<file path="src/rtl/ahb_read_mux_n.sv">
// ahb_read_mux_n: AHB read-response mux for NUM_SLAVES slaves with a data-phase select register,
// a built-in default slave (two-cycle ERROR for unmapped selects) and a saturating error counter.
//   CLK, RST (async, active-low)       clock and reset
//   SEL, HTRANS                        address-phase select and transfer type
//   HRDATA_BUS/HREADYOUT_BUS/HRESP_BUS packed per-slave responses (slave k at slice k)
//   HRDATA/HREADY/HRESP                muxed response to the master
//   ERR_COUNT                          default-slave ERROR responses issued, saturating
module ahb_read_mux_n #(
    parameter int NUM_SLAVES = 3,
    parameter int DATA_WIDTH = 32,
    parameter int SEL_WIDTH  = 2,
    parameter int CNT_WIDTH  = 8
) (
    input  logic                             CLK,
    input  logic                             RST,
    input  logic [SEL_WIDTH-1:0]             SEL,
    input  logic [1:0]                       HTRANS,
    input  logic [NUM_SLAVES*DATA_WIDTH-1:0] HRDATA_BUS,
    input  logic [NUM_SLAVES-1:0]            HREADYOUT_BUS,
    input  logic [NUM_SLAVES-1:0]            HRESP_BUS,
    output logic [DATA_WIDTH-1:0]            HRDATA,
    output logic                             HREADY,
    output logic                             HRESP,
    output logic [CNT_WIDTH-1:0]             ERR_COUNT
);
    typedef enum logic [1:0] {D_IDLE, D_SLAVE, D_ERR1, D_ERR2} state_t;
    state_t                state_q, state_d;
    logic [SEL_WIDTH-1:0]  sel_q, sel_d;
    logic [CNT_WIDTH-1:0]  cnt_q, cnt_d;
    logic [DATA_WIDTH-1:0] s_data;
    logic                  s_rdy, s_resp, in_range, unused_htrans;
    assign unused_htrans = HTRANS[0];
    assign in_range = 32'(SEL) < 32'(NUM_SLAVES);
    // Explicit compare loop keeps the select lint-clean for any NUM_SLAVES vs SEL_WIDTH
    always_comb begin
        s_data = '0;
        s_rdy  = 1'b1;
        s_resp = 1'b0;
        for (int k = 0; k < NUM_SLAVES; k++)
            if (sel_q == SEL_WIDTH'(k)) begin
                s_data = HRDATA_BUS[k*DATA_WIDTH +: DATA_WIDTH];
                s_rdy  = HREADYOUT_BUS[k];
                s_resp = HRESP_BUS[k];
            end
    end
    assign HRDATA    = (state_q == D_SLAVE) ? s_data : '0;
    assign HREADY    = (state_q == D_SLAVE) ? s_rdy : (state_q != D_ERR1);
    assign HRESP     = (state_q == D_SLAVE) ? s_resp : (state_q == D_ERR1 || state_q == D_ERR2);
    assign ERR_COUNT = cnt_q;
    // D_ERR1 drives HREADY low itself, so it must advance regardless of HREADY
    always_comb begin
        state_d = state_q;
        sel_d   = sel_q;
        if (state_q == D_ERR1)
            state_d = D_ERR2;
        else if (HREADY) begin
            state_d = !HTRANS[1] ? D_IDLE : (in_range ? D_SLAVE : D_ERR1);
            sel_d   = (HTRANS[1] && in_range) ? SEL : sel_q;
        end
        cnt_d = (state_d == D_ERR1 && cnt_q != '1) ? cnt_q + CNT_WIDTH'(1) : cnt_q;
    end
    always_ff @(posedge CLK or negedge RST)
        if (!RST) begin
            state_q <= D_IDLE;
            sel_q   <= '0;
            cnt_q   <= '0;
        end else begin
            state_q <= state_d;
            sel_q   <= sel_d;
            cnt_q   <= cnt_d;
        end
endmodule

</file>
<file path="config.mk">
export PLATFORM = ihp-sg13g2
export DESIGN_NAME = ahb_read_mux_n
export DESIGN_NICKNAME = d
export VERILOG_FILES = /design/src/rtl/ahb_read_mux_n.sv
export SDC_FILE = /design/constraint.sdc
export NUM_CORES = 1
export LEC_CHECK = 0
export BUFFER_PORTS_ARGS = -buffer_cell sg13g2_buf_4
export CAP_MARGIN = 30
export CORE_MARGIN = 17
export CORE_UTILIZATION = 39
export DETAILED_ROUTE_END_ITERATION = 7
export GPL_ROUTABILITY_DRIVEN = 0
export PLACE_DENSITY = 0.81
export SETUP_SLACK_MARGIN = 0.05
export SYNTH_ARGS = -nofsm -noshare
export SYNTH_HDL_FRONTEND = slang
export SYNTH_SLANG_ARGS = --single-unit
</file>
<file path="constraint.sdc">
create_clock -name CLK -period 1.29 [get_ports CLK]
set_input_delay 0.129 -clock CLK [delete_from_list [all_inputs] [get_ports CLK]]
set_output_delay 0.129 -clock CLK [all_outputs]
set_load 0.005 [all_outputs]
</file>
Word level (Yosys, flattened, before mapping)
Index checks and enable logic that the tools add are counted.
Word-level totals
  flip-flop bits (word level): 12
  latch bits: 0
  bits in writable memories: 0
  memory bits (read-only): 0
  output and inout port bits: 42
  word-level logic and storage cells: 35
  memories: 0
Operators by class
  add/subtract/negate cells: 1
  multiply operators: 0
  divide/modulo/power cells: 0
  order comparisons: 1
  eq/ne operators: 8
  shifts and indexed selects: 0
  mux-type cells: 16
  bitwise logic cells: 1
  reductions and logical operators: 5
Operators by type and width (count)
  32-bit 2-to-1 mux: 4
  8-bit by 1-bit adder with 8-bit output (second input constant): 1
  2-bit equality test (second input constant): 4
  1-bit 2-to-1 mux: 8
  2-bit 2-to-1 mux: 4
  8-bit inequality test (second input constant): 1
  2-bit by 1-bit equality test with 1-bit output (second input constant): 2
  3-bit AND reduction: 1
  1-bit logical AND: 2
  2-bit logical NOT: 1
  2-bit < comparator (second input constant): 1
  2-bit inequality test (second input constant): 1
  1-bit logical OR: 1
  1-bit NOT: 1

Depth between registers and ports, before layout
Gate-level depths: netlist of run 1.
  depth in word-level cells: 9
  gate-level depth with buffers: 8
  gate-level depth less buffers: 5

Worst setup path after synthesis of run 1
Ideal clock, no wire load.
  kind: reg-to-reg
  start: reg sel_q[0]
  end: reg cnt_q[3] (netlist: ERR_COUNT[3])
  setup time: 123 ps
  data arrival time: 1030 ps
  data required time: 1167 ps
  path slack: 137 ps
  cell stages (with the launch flop): 8
  cells stage by stage: dfrbpq_1 buf_8 nor2b_2 buf_8 a21oi_2 a221oi_1 nand4_1 xnor2_1
Between the ends
  longest elaborated chain between the ends: 9
RTL lines
  start, declared: RTL line 28  | logic [SEL_WIDTH-1:0] sel_q, sel_d;
  start signal, assigned: RTL line 69  | sel_q <= sel_d;
  2-bit logical NOT: RTL line 40  | if (sel_q == SEL_WIDTH'(k)) begin
  1-bit 2-to-1 mux (2 in series): RTL line 40
  1-bit 2-to-1 mux (*): RTL line 40
  1-bit 2-to-1 mux (*): RTL line 47  | assign HREADY = (state_q == D_SLAVE) ? s_rdy : (state_q != D_ERR1);
  2-bit 2-to-1 mux (*): RTL line 56  | else if (HREADY) begin
  2-bit 2-to-1 mux (*): RTL line 54  | if (state_q == D_ERR1)
  2-bit equality test (*): RTL line 60  | cnt_d = (state_d == D_ERR1 && cnt_q != '1) ? cnt_q + CNT_WIDTH'(1) : cnt_q;
  1-bit logical AND (*): RTL line 60
  end signal, assigned: RTL line 70  | cnt_q <= cnt_d;
  end, declared: RTL line 29  | logic [CNT_WIDTH-1:0] cnt_q, cnt_d;
Mark *: on every way between the ends. The rest lies on a longest branch, timed or not.
A chain may end at the register's enable or synchronous reset.

Worst setup path after layout of run 1
  start: reg sel_q[1]
  end: out HRDATA[23]
Between the ends
  longest elaborated chain between the ends: 5
RTL lines
  2-bit logical NOT: RTL line 40
  32-bit 2-to-1 mux (2 in series): RTL line 40
  32-bit 2-to-1 mux (*): RTL line 40
  32-bit 2-to-1 mux (*): RTL line 46  | assign HRDATA = (state_q == D_SLAVE) ? s_data : '0;
  end, declared: RTL line 21  | output logic [DATA_WIDTH-1:0] HRDATA,
Marked as above.

==> flow_metrics.tcl, run 1 <==
set metrics [dict create \
    num_rows 20 \
    routedWlPerCell_microns 26.6 \
    hold_path_depth 3 \
    min_from "HTRANS[1]" \
    cts_buffers 3 \
    core_sq_um 5880 \
    rsz0062_at_grt "yes" \
    detail-route-antenna-nets 0 \
    min_to "state_q[0]" \
    synth_compound_area_frac 0.191 \
    clock.fmax_ghz 0.848 \
    start_kind "register" \
    ir_drop_v 0.00692 \
    synthDominantCellAreaShare 0.258 \
    wl_mm 8.89 \
    critical_path_buf_inv_count 3 \
    critPathSlowestCell "dfrbpq_1" \
    num-fill-cells 267 \
    ys.flop_type "dfrbpq_1" \
    swShare 0.342 \
    tightest_slew_ns 0.162 \
    path_common_cell "buf_2" \
    netlist_instances 171 \
    finalCriticalPeriod_ns 1.18 \
    grt_pass1_vias 1778 \
    cts_max_level 1 \
    drc_errors 0 \
    cts.root.buffer_cell "buf_4" \
    rrSetupSlack_ns 0.17 \
    io_buffers 148 \
    synth_comb_area_leader "multiplexers" \
    slew_headroom 0.936 \
    cp-end-kind "output pin" \
    power.leakage_nw 124 \
    vias 1743 \
    syn_nets 279 \
    max_stage_delay_ns 0.19 \
    p_int_w 0.00220 \
    drt_iter0_drc 81 \
    start_util 0.407 \
    via_per_inst 5.22 \
    setup_tns_ns 0 \
    ys_types 21 \
    r2r_end "ERR_COUNT[3]" \
    nWellTaps 0 \
    synth_seq_cells 12 \
    grt_overflow_total 0 \
    area_delta_synth_final_pct 97.5 \
    ios 150 \
    fin_skew_ns 0.00299 \
    dpl.hpwl_mm 7.92 \
    cts_tree "built" \
    track_usage 0.0920 \
    avgSynthCellArea_sq_um 14.0 \
    yosysWarnings 1 \
    drive_gt1_frac 0.527 \
    synthTopCellsByArea "mux2_1 (26%), dfrbpq_1 (25%), a22oi_1 (16%)" \
    fp.dieW_microns 112 \
    pwr-share-comb 0.728 \
    die_area_sq_um 12600 \
    crit_arrival_ns 1.05 \
    synthMuxAreaShare 0.258 \
    reg2reg_depth 6 \
    p_sw_w 0.00114 \
    critPathRequiredTime_ns 1.16 \
    antenna_found_initial 0 \
    path_clk_slew_ns 0.04 \
    cp_top_family "buffers and inverters" \
    timing.setup.critical_path_class "reg2out" \
    status "complete, no violations" \
    maxCapViolCount 0 \
    synth_area_sq_um 2390 \
    dieHeight_microns 112 \
    setup_viol 0 \
    worstPathCellList "nor2b_2, buf_2, buf_2, a22oi_1, nor2_1, buf_4" \
    period_share 0.914 \
    clock_latency_ns 0.17 \
    drt-pass1-iter-count 4 \
    finalInstanceArea_sq_um 4730 \
    report.final.slew_viol_count 0 \
    hold_viol_final 0 \
    yosysTopAreaCell "mux2_1" \
    ys_seq_area_frac 0.246 \
    grt_pass1_wl_mm 12.9 \
    clkPwrFrac 0.046 \
    grt_max_degree 9 \
    placed_cell_area_sq_um 4570 \
    yosys.area_share.simple 0.198 \
    fanout_violations 0 \
    diodes 0 \
    power_density_nw_per_um2 708 \
    cts_buffer_depth 2 \
    r2r_start "ERR_COUNT[2]" \
    worstHoldPathType "in2reg" \
    cts_hold_buf 0 \
    synth-xor-area-share 0.0364 \
    cts.sinks 12 \
    p_seq_frac 0.226 \
    fin_nets 444 \
    whs_ns 0.149 \
    cp_max_fo 6 \
]
how the worst max path moves through the flow:
| stage | cells after the start | slack (ns) | start | to |
|---|---|---|---|---|
| final | 6 | 0.11 | sel_q[1] | HRDATA[23] |
| after global placement | 6 | 0.06 | sel_q[0] | HRDATA[1] |
| after global routing | 6 | 0.03 | sel_q[1] | HRESP |
| after detailed placement | 6 | 0.05 | sel_q[0] | HRDATA[3] |
| after CTS | 6 | 0.06 | sel_q[0] | HRDATA[9] |
| after floorplan | 7 | 0.14 | sel_q[0] | ERR_COUNT[3] |
cell usage in the layout, fill, tap and decap left out, types with 3 or more instances in the layout:
cell,n
nor2_1,32
buf_2,15
buf_1,8
inv_1,4
nand2_1,8
a22oi_1,36
mux2_1,34
nand4_1,5
buf_4,154
dfrbpq_1,10
nor2b_1,3
xnor2_1,5
power groups by stage:
stage	logic [W]	registers, W	clock network (W)
final	0.00243	0.000756	0.000155
after global routing	0.00264	0.000775	0.000174
after CTS	0.00233	0.000755	0.000157
after detailed placement	0.00227	0.000757	0
after global placement	0.00225	0.000752	0
after floorplan	0.00121	0.000725	0
cells by family after synthesis:
kind of cell | after synthesis
compound gates | 42
xor+xnor | 6
flops | 12
buf+inv | 20
mux | 34
simple gates | 57
synthesized netlist by cell type (2+ instances only):
master	n
dfrbpq_1	12
and4_1	3
o21ai_1	2
nand2_1	8
a21oi_1	2
nand4_1	5
buf_1	14
nand2b_1	2
nand3_1	2
a22oi_1	36
buf_8	2
mux2_1	34
nor2_1	32
xnor2_1	5
nor2b_1	3
inv_1	4
what timing repair did:
item / 4_1_cts / 5_1_grt
endpoints found under the setup margin: 31 / 37
hold endpoints to repair: 0 / 0
setup buffers: 0 / 4
resized for setup: 11 / 18
per-layer routing:
metal / track usage / routed length [microns]
Metal3: 0.144 / 4010
Metal5: 0 / 0
Metal4: 0 / 115
Metal2: 0.236 / 4770
cell type report:
| cell class | instances | area [sq um] | share of cell area |
|---|---|---|---|
| clock buffer | 3 | 43.5 | 0.00921 |
| inverter | 4 | 21.8 | 0.00461 |
| sequential | 12 | 591 | 0.125 |
| multi-input combinational | 139 | 1640 | 0.346 |
| timing repair buffer | 176 | 2430 | 0.515 |
through the flow:
stage	power [W]	setup WS, ns	std cells	util
after CTS	0.00324	0.0594	330	0.789
final	0.00335	0.111	334	0.804
after detailed placement	0.00303	0.0479	327	0.777
after global placement	0.00301	0.0552	327	0.777
after floorplan	0.00194	0.137	171	-
after global routing	0.00359	0.0281	334	0.804
registers in the layout, summed over array words and instances, names as in the netlist:
signal / count
sel_q: 2
ERR_COUNT: 8
state_q: 2
worst reg2reg max path: stages, from the launching register on:
cell and delay (ns):
dfrbpq_1 0.22, and4_2 0.24, and4_1 0.18, a221oi_1 0.07
buf_2 0.13, nand4_1 0.07, xnor2_1 0.09
Note: power is estimated with default switching activity, not from simulation.
==> run 2, diff against run 1 <==
--- a/config.mk
+++ b/config.mk
@@ -7,10 +7,10 @@
 export LEC_CHECK = 0
 export BUFFER_PORTS_ARGS = -buffer_cell sg13g2_buf_4
 export CAP_MARGIN = 30
+export CORE_ASPECT_RATIO = 0.7
 export CORE_MARGIN = 17
 export CORE_UTILIZATION = 39
 export DETAILED_ROUTE_END_ITERATION = 7
-export GPL_ROUTABILITY_DRIVEN = 0
 export PLACE_DENSITY = 0.81
 export SETUP_SLACK_MARGIN = 0.05
 export SYNTH_ARGS = -nofsm -noshare
==> flow_metrics.tcl, run 2 (synthesis results as in run 1) <==
set metrics [dict create \
    status "complete, no violations" \
    clock.fmax_ghz 0.828 \
    drive_gt1_frac 0.515 \
    metal2Wirelength_mm 5.12 \
    finalCriticalPeriod_ns 1.21 \
    drt_iter0_drc 122 \
    reg2reg_depth 7 \
    drc_errors 0 \
    io_buffers 148 \
    drt-pass1-iter-count 4 \
    final_cell_mix "buf_4 (153), a22oi_1 (36), mux2_1 (34), nor2_1 (31), buf_1 (17)" \
    maxCapViolCount 0 \
    grt_pass1_wl_mm 14.5 \
    area_delta_synth_final_pct 100 \
    clock_latency_ns 0.17 \
    path_clk_slew_ns 0.05 \
    ir_drop_v 0.00925 \
    mostFrequentLayoutCell "buf_4" \
    setup_tns_ns 0 \
    detail-route-antenna-nets 0 \
    power.leakage_nw 107 \
    tightest_slew_ns 0.185 \
    die_area_sq_um 12700 \
    cts_buffers 3 \
    routedWlPerCell_microns 30.2 \
    rsz0062_at_grt "yes" \
    cp-end-kind "register" \
    cts_tree "built" \
    fin_skew_ns 0.00460 \
    dpl.hpwl_mm 8.94 \
    crit_arrival_ns 1.25 \
    num_rows 16 \
    start_util 0.425 \
    via_per_inst 5.48 \
    fp.dieW_microns 128 \
    grt_pass1_vias 1866 \
    power_density_nw_per_um2 736 \
    track_usage 0.105 \
    fanout_violations 0 \
    critPathRequiredTime_ns 1.33 \
    vias 1875 \
    cts.root.buffer_cell "buf_4" \
    nWellTaps 0 \
    dieHeight_microns 99.5 \
    report.final.slew_viol_count 0 \
    ios 150 \
    cts_buffer_depth 2 \
    setup_viol 0 \
    r2r_start "sel_q[1]" \
    crit_start "sel_q[1]" \
    finalInstanceArea_sq_um 4800 \
    worstHoldPathType "in2async" \
    cts.sinks 12 \
    diodes 0 \
    hold_viol_final 0 \
    wl_mm 10.3 \
    period_share 0.936 \
    slew_headroom 0.926 \
    placed_cell_area_sq_um 4590 \
    critical_path.endpoint "ERR_COUNT[7]" \
    largest_reg_flops 8 \
    cts_max_level 1 \
    grt_max_degree 9 \
    antenna_found_initial 0 \
    wl_metal3_mm 5.02 \
    timing.setup.critical_path_class "reg2reg" \
    dr_wl_metal4_microns 181 \
    rrSetupSlack_ns 0.08 \
    core_sq_um 5630 \
    grt_overflow_total 0 \
    start_kind "register" \
    place_congestion 0.568 \
    fin_nets 452 \
    cp_max_fo 4 \
    r2r_end "ERR_COUNT[7]" \
]
run 2: cell count changes in the layout (fill, tap and decap cells not counted), sizes merged:
cell | before | now
buf | 179 | 187
run 2: layout make-up:
cell class | count | area (sq um)
fillers | 234 | 836
repair buffers | 184 | 2500
inverters | 4 | 23.6
flip-flops and latches | 12 | 591
clock buffers | 3 | 43.5
multi-input cells | 139 | 1640
run 2: power by group:
group,switching [W],internal (W)
logic,0.00112,0.00150
registers,0.0000789,0.000667
clock network,0.0000755,0.0000855
total,0.00128,0.00225
run 2: how the worst min path moves through the flow:
stage	start	endpoint	slack, ns	depth (start not counted)
2_1_floorplan	RST	ERR_COUNT[0]	0.23	0
3_3_place_gp	ERR_COUNT[3]	ERR_COUNT[3]	0.29	1
3_5_place_dp	ERR_COUNT[3]	ERR_COUNT[3]	0.30	1
4_1_cts	RST	ERR_COUNT[3]	0.16	1
5_1_grt	RST	ERR_COUNT[6]	0.15	1
6_report	RST	ERR_COUNT[6]	0.16	1
run 2: metal layers:
layer	GRT usage	vias to the layer above	share of wire
Metal5	0	-	0
Metal4	0	0	0.018
Metal3	0.173	48	0.49
Metal2	0.260	839	0.50
Metal1	-	988	-
run 2: critical path: stages, from the launching register on:
cell and delay [ns]:
dfrbpq_2 0.20, nor2b_2 0.16, buf_1 0.11, a21oi_2 0.07
a22oi_1 0.14, buf_1 0.12, nand4_1 0.17, o21ai_1 0.12
run 2: repair_timing:
item,CTS,global route
gates resized for setup,9,19
pin swaps,0,3
setup buffers,2,7
hold buffers,0,0
setup endpoints to repair,27,35
run 2: per-stage QoR:
step	cells	total power [W]	hold slack (ns)	setup slack, ns	utilization
floorplan	171	0.00194	0.226	0.137	-
global placement	330	0.00303	0.289	0.138	0.815
detailed placement	330	0.00309	0.304	0.0629	0.815
CTS	335	0.00333	0.155	0.0413	0.831
global route	342	0.00374	0.151	-0.0214	0.851
finish	342	0.00353	0.159	0.0824	0.851
==> run 3, diff against run 2 <==
--- a/config.mk
+++ b/config.mk
@@ -10,8 +10,10 @@
 export CORE_ASPECT_RATIO = 0.7
 export CORE_MARGIN = 17
 export CORE_UTILIZATION = 39
+export CTS_BUF_LIST = sg13g2_buf_4 sg13g2_buf_8 sg13g2_buf_16
 export DETAILED_ROUTE_END_ITERATION = 7
-export PLACE_DENSITY = 0.81
+export MAX_ROUTING_LAYER = Metal4
+export PLACE_DENSITY = 0.82
 export SETUP_SLACK_MARGIN = 0.05
 export SYNTH_ARGS = -nofsm -noshare
 export SYNTH_HDL_FRONTEND = slang
==> flow_metrics.tcl, run 3 (synthesis results as in run 1) <==
set metrics [dict create \
    detail-route-antenna-nets 0 \
    drc_errors 0 \
    fin_skew_ns 0.00168 \
    cts.sinks 12 \
    num_rows 16 \
    power_density_nw_per_um2 738 \
    fp.dieW_microns 128 \
    diodes 0 \
    finalCriticalPeriod_ns 1.20 \
    maxCapViolCount 0 \
    final_util 0.859 \
    via_per_inst 5.57 \
    critPathRequiredTime_ns 1.33 \
    drive_gt1_frac 0.530 \
    placedCellCount 328 \
    cp-end-kind "register" \
    routedWlPerCell_microns 29.3 \
    r2r_start "sel_q[1]" \
    dieHeight_microns 99.5 \
    drt_iter0_drc 126 \
    period_share 0.933 \
    hold_viol_final 0 \
    ir_drop_v 0.00795 \
    track_usage 0.137 \
    max_stage_delay_ns 0.20 \
    setup_viol 0 \
    grt_pass1_vias 1865 \
    place_congestion 0.744 \
    grt_overflow_total 0 \
    report.final.slew_viol_count 0 \
    slew_headroom 0.918 \
    critPathSlowestCell "nor2b_2" \
    io_buffers 148 \
    fin_cells 338 \
    area_delta_synth_final_pct 102 \
    placed_cell_area_sq_um 4580 \
    cp_max_fo 4 \
    rsz0062_at_grt "yes" \
    core_sq_um 5630 \
    final_cell_mix "buf_4 (159), a22oi_1 (36), mux2_1 (34), nor2_1 (30), buf_1 (12)" \
    crit_start "sel_q[1]" \
    drt-pass1-iter-count 4 \
    vias 1884 \
    clock_latency_ns 0.17 \
    clock.fmax_ghz 0.831 \
    grt_pass1_wl_mm 13.4 \
    finalInstanceArea_sq_um 4840 \
    worstHoldPathType "in2async" \
    path_clk_slew_ns 0.04 \
    cts_buffer_depth 2 \
    cts_hold_buf 0 \
    fanout_violations 0 \
    cts_tree "built" \
    worstPathCellList "nor2b_2, a21oi_2, a22oi_1, buf_1, nand4_1, o21ai_1" \
    status "complete, no violations" \
    die_area_sq_um 12700 \
    grt_max_degree 9 \
    fin_nets 448 \
    cts_max_level 1 \
    wl_mm 9.90 \
    tightest_slew_ns 0.205 \
    mostFrequentLayoutCell "buf_4" \
    cts.root.buffer_cell "buf_4" \
    num-fill-cells 235 \
    largest_reg_flops 8 \
    crit_arrival_ns 1.25 \
    timing.setup.critical_path_class "reg2reg" \
    nWellTaps 0 \
    start_util 0.425 \
    power.leakage_nw 103 \
    cts_buffers 3 \
    antenna_found_initial 0 \
    ios 150 \
    dpl.hpwl_mm 8.32 \
    start_kind "register" \
]
[run 3: metal layers]
| layer | GRT usage | wire [microns] | up-vias | part of all wire |
|---|---|---|---|---|
| Metal1 | - | - | 974 | - |
| Metal3 | 0.169 | 4850 | 41 | 0.49 |
| Metal2 | 0.229 | 4770 | 869 | 0.48 |
| Metal5 | - | 0 | - | 0 |
| Metal4 | 0.00270 | 281 | 0 | 0.028 |
[run 3: where the power goes]
| part | switching (W) | internal (W) | total (W) |
|---|---|---|---|
| logic | 0.00110 | 0.00158 | 0.00268 |
| clock network | 0.0000758 | 0.0000855 | 0.000161 |
| registers | 0.0000637 | 0.000669 | 0.000732 |
| total | 0.00124 | 0.00233 | 0.00357 |
[run 3: layout make-up]
type | instances | area [sq um] | share of cell area
Timing Repair Buffer | 180 | 2530 | 0.523
Multi-Input combinational cell | 139 | 1650 | 0.340
Sequential cell | 12 | 593 | 0.123
Clock buffer | 3 | 43.5 | 0.00900
Inverter | 4 | 21.8 | 0.00450
[run 3: path summary, 6_finish.rpt]
kind / cells past startpoint / end / slack, ns
worst min register to register: 1 / ERR_COUNT[3] / 0.31
min in group CLK: 3 / state_q[0] / 0.16
worst max register to register: 6 / ERR_COUNT[7] / 0.09
worst min-delay path: 1 / ERR_COUNT[2] / 0.15
max in group asynchronous: 2 / sel_q[0] / 0.87
worst max-delay path: 6 / ERR_COUNT[7] / 0.09
[run 3: what timing repair did]
action / in CTS / in global routing
pin swaps: 1 / 5
endpoints found under the setup margin: 25 / 24
setup buffers: 1 / 6
cloned: 0 / 0
resized for setup: 19 / 21
[run 3: worst max-delay path, delay by kind of cell, from the launching register on]
family,cells,cell delay [ns]
buffers and inverters,1,0.11
AO/OA/AOI/OAI,3,0.37
AND/OR/NAND/NOR,2,0.40
flip-flops,1,0.19
[run 3: per-stage QoR]
stage / worst slack [ns] / hold slack, ns / TNS [ns] / power [W]
3_3_place_gp: 0.0410 / 0.294 / 0 / 0.00303
4_1_cts: 0.0446 / 0.125 / 0 / 0.00334
2_1_floorplan: 0.137 / 0.226 / 0 / 0.00194
5_1_grt: -0.0121 / 0.141 / -0.0121 / 0.00381
3_5_place_dp: 0.0258 / 0.295 / 0 / 0.00306
6_report: 0.0859 / 0.153 / 0 / 0.00357
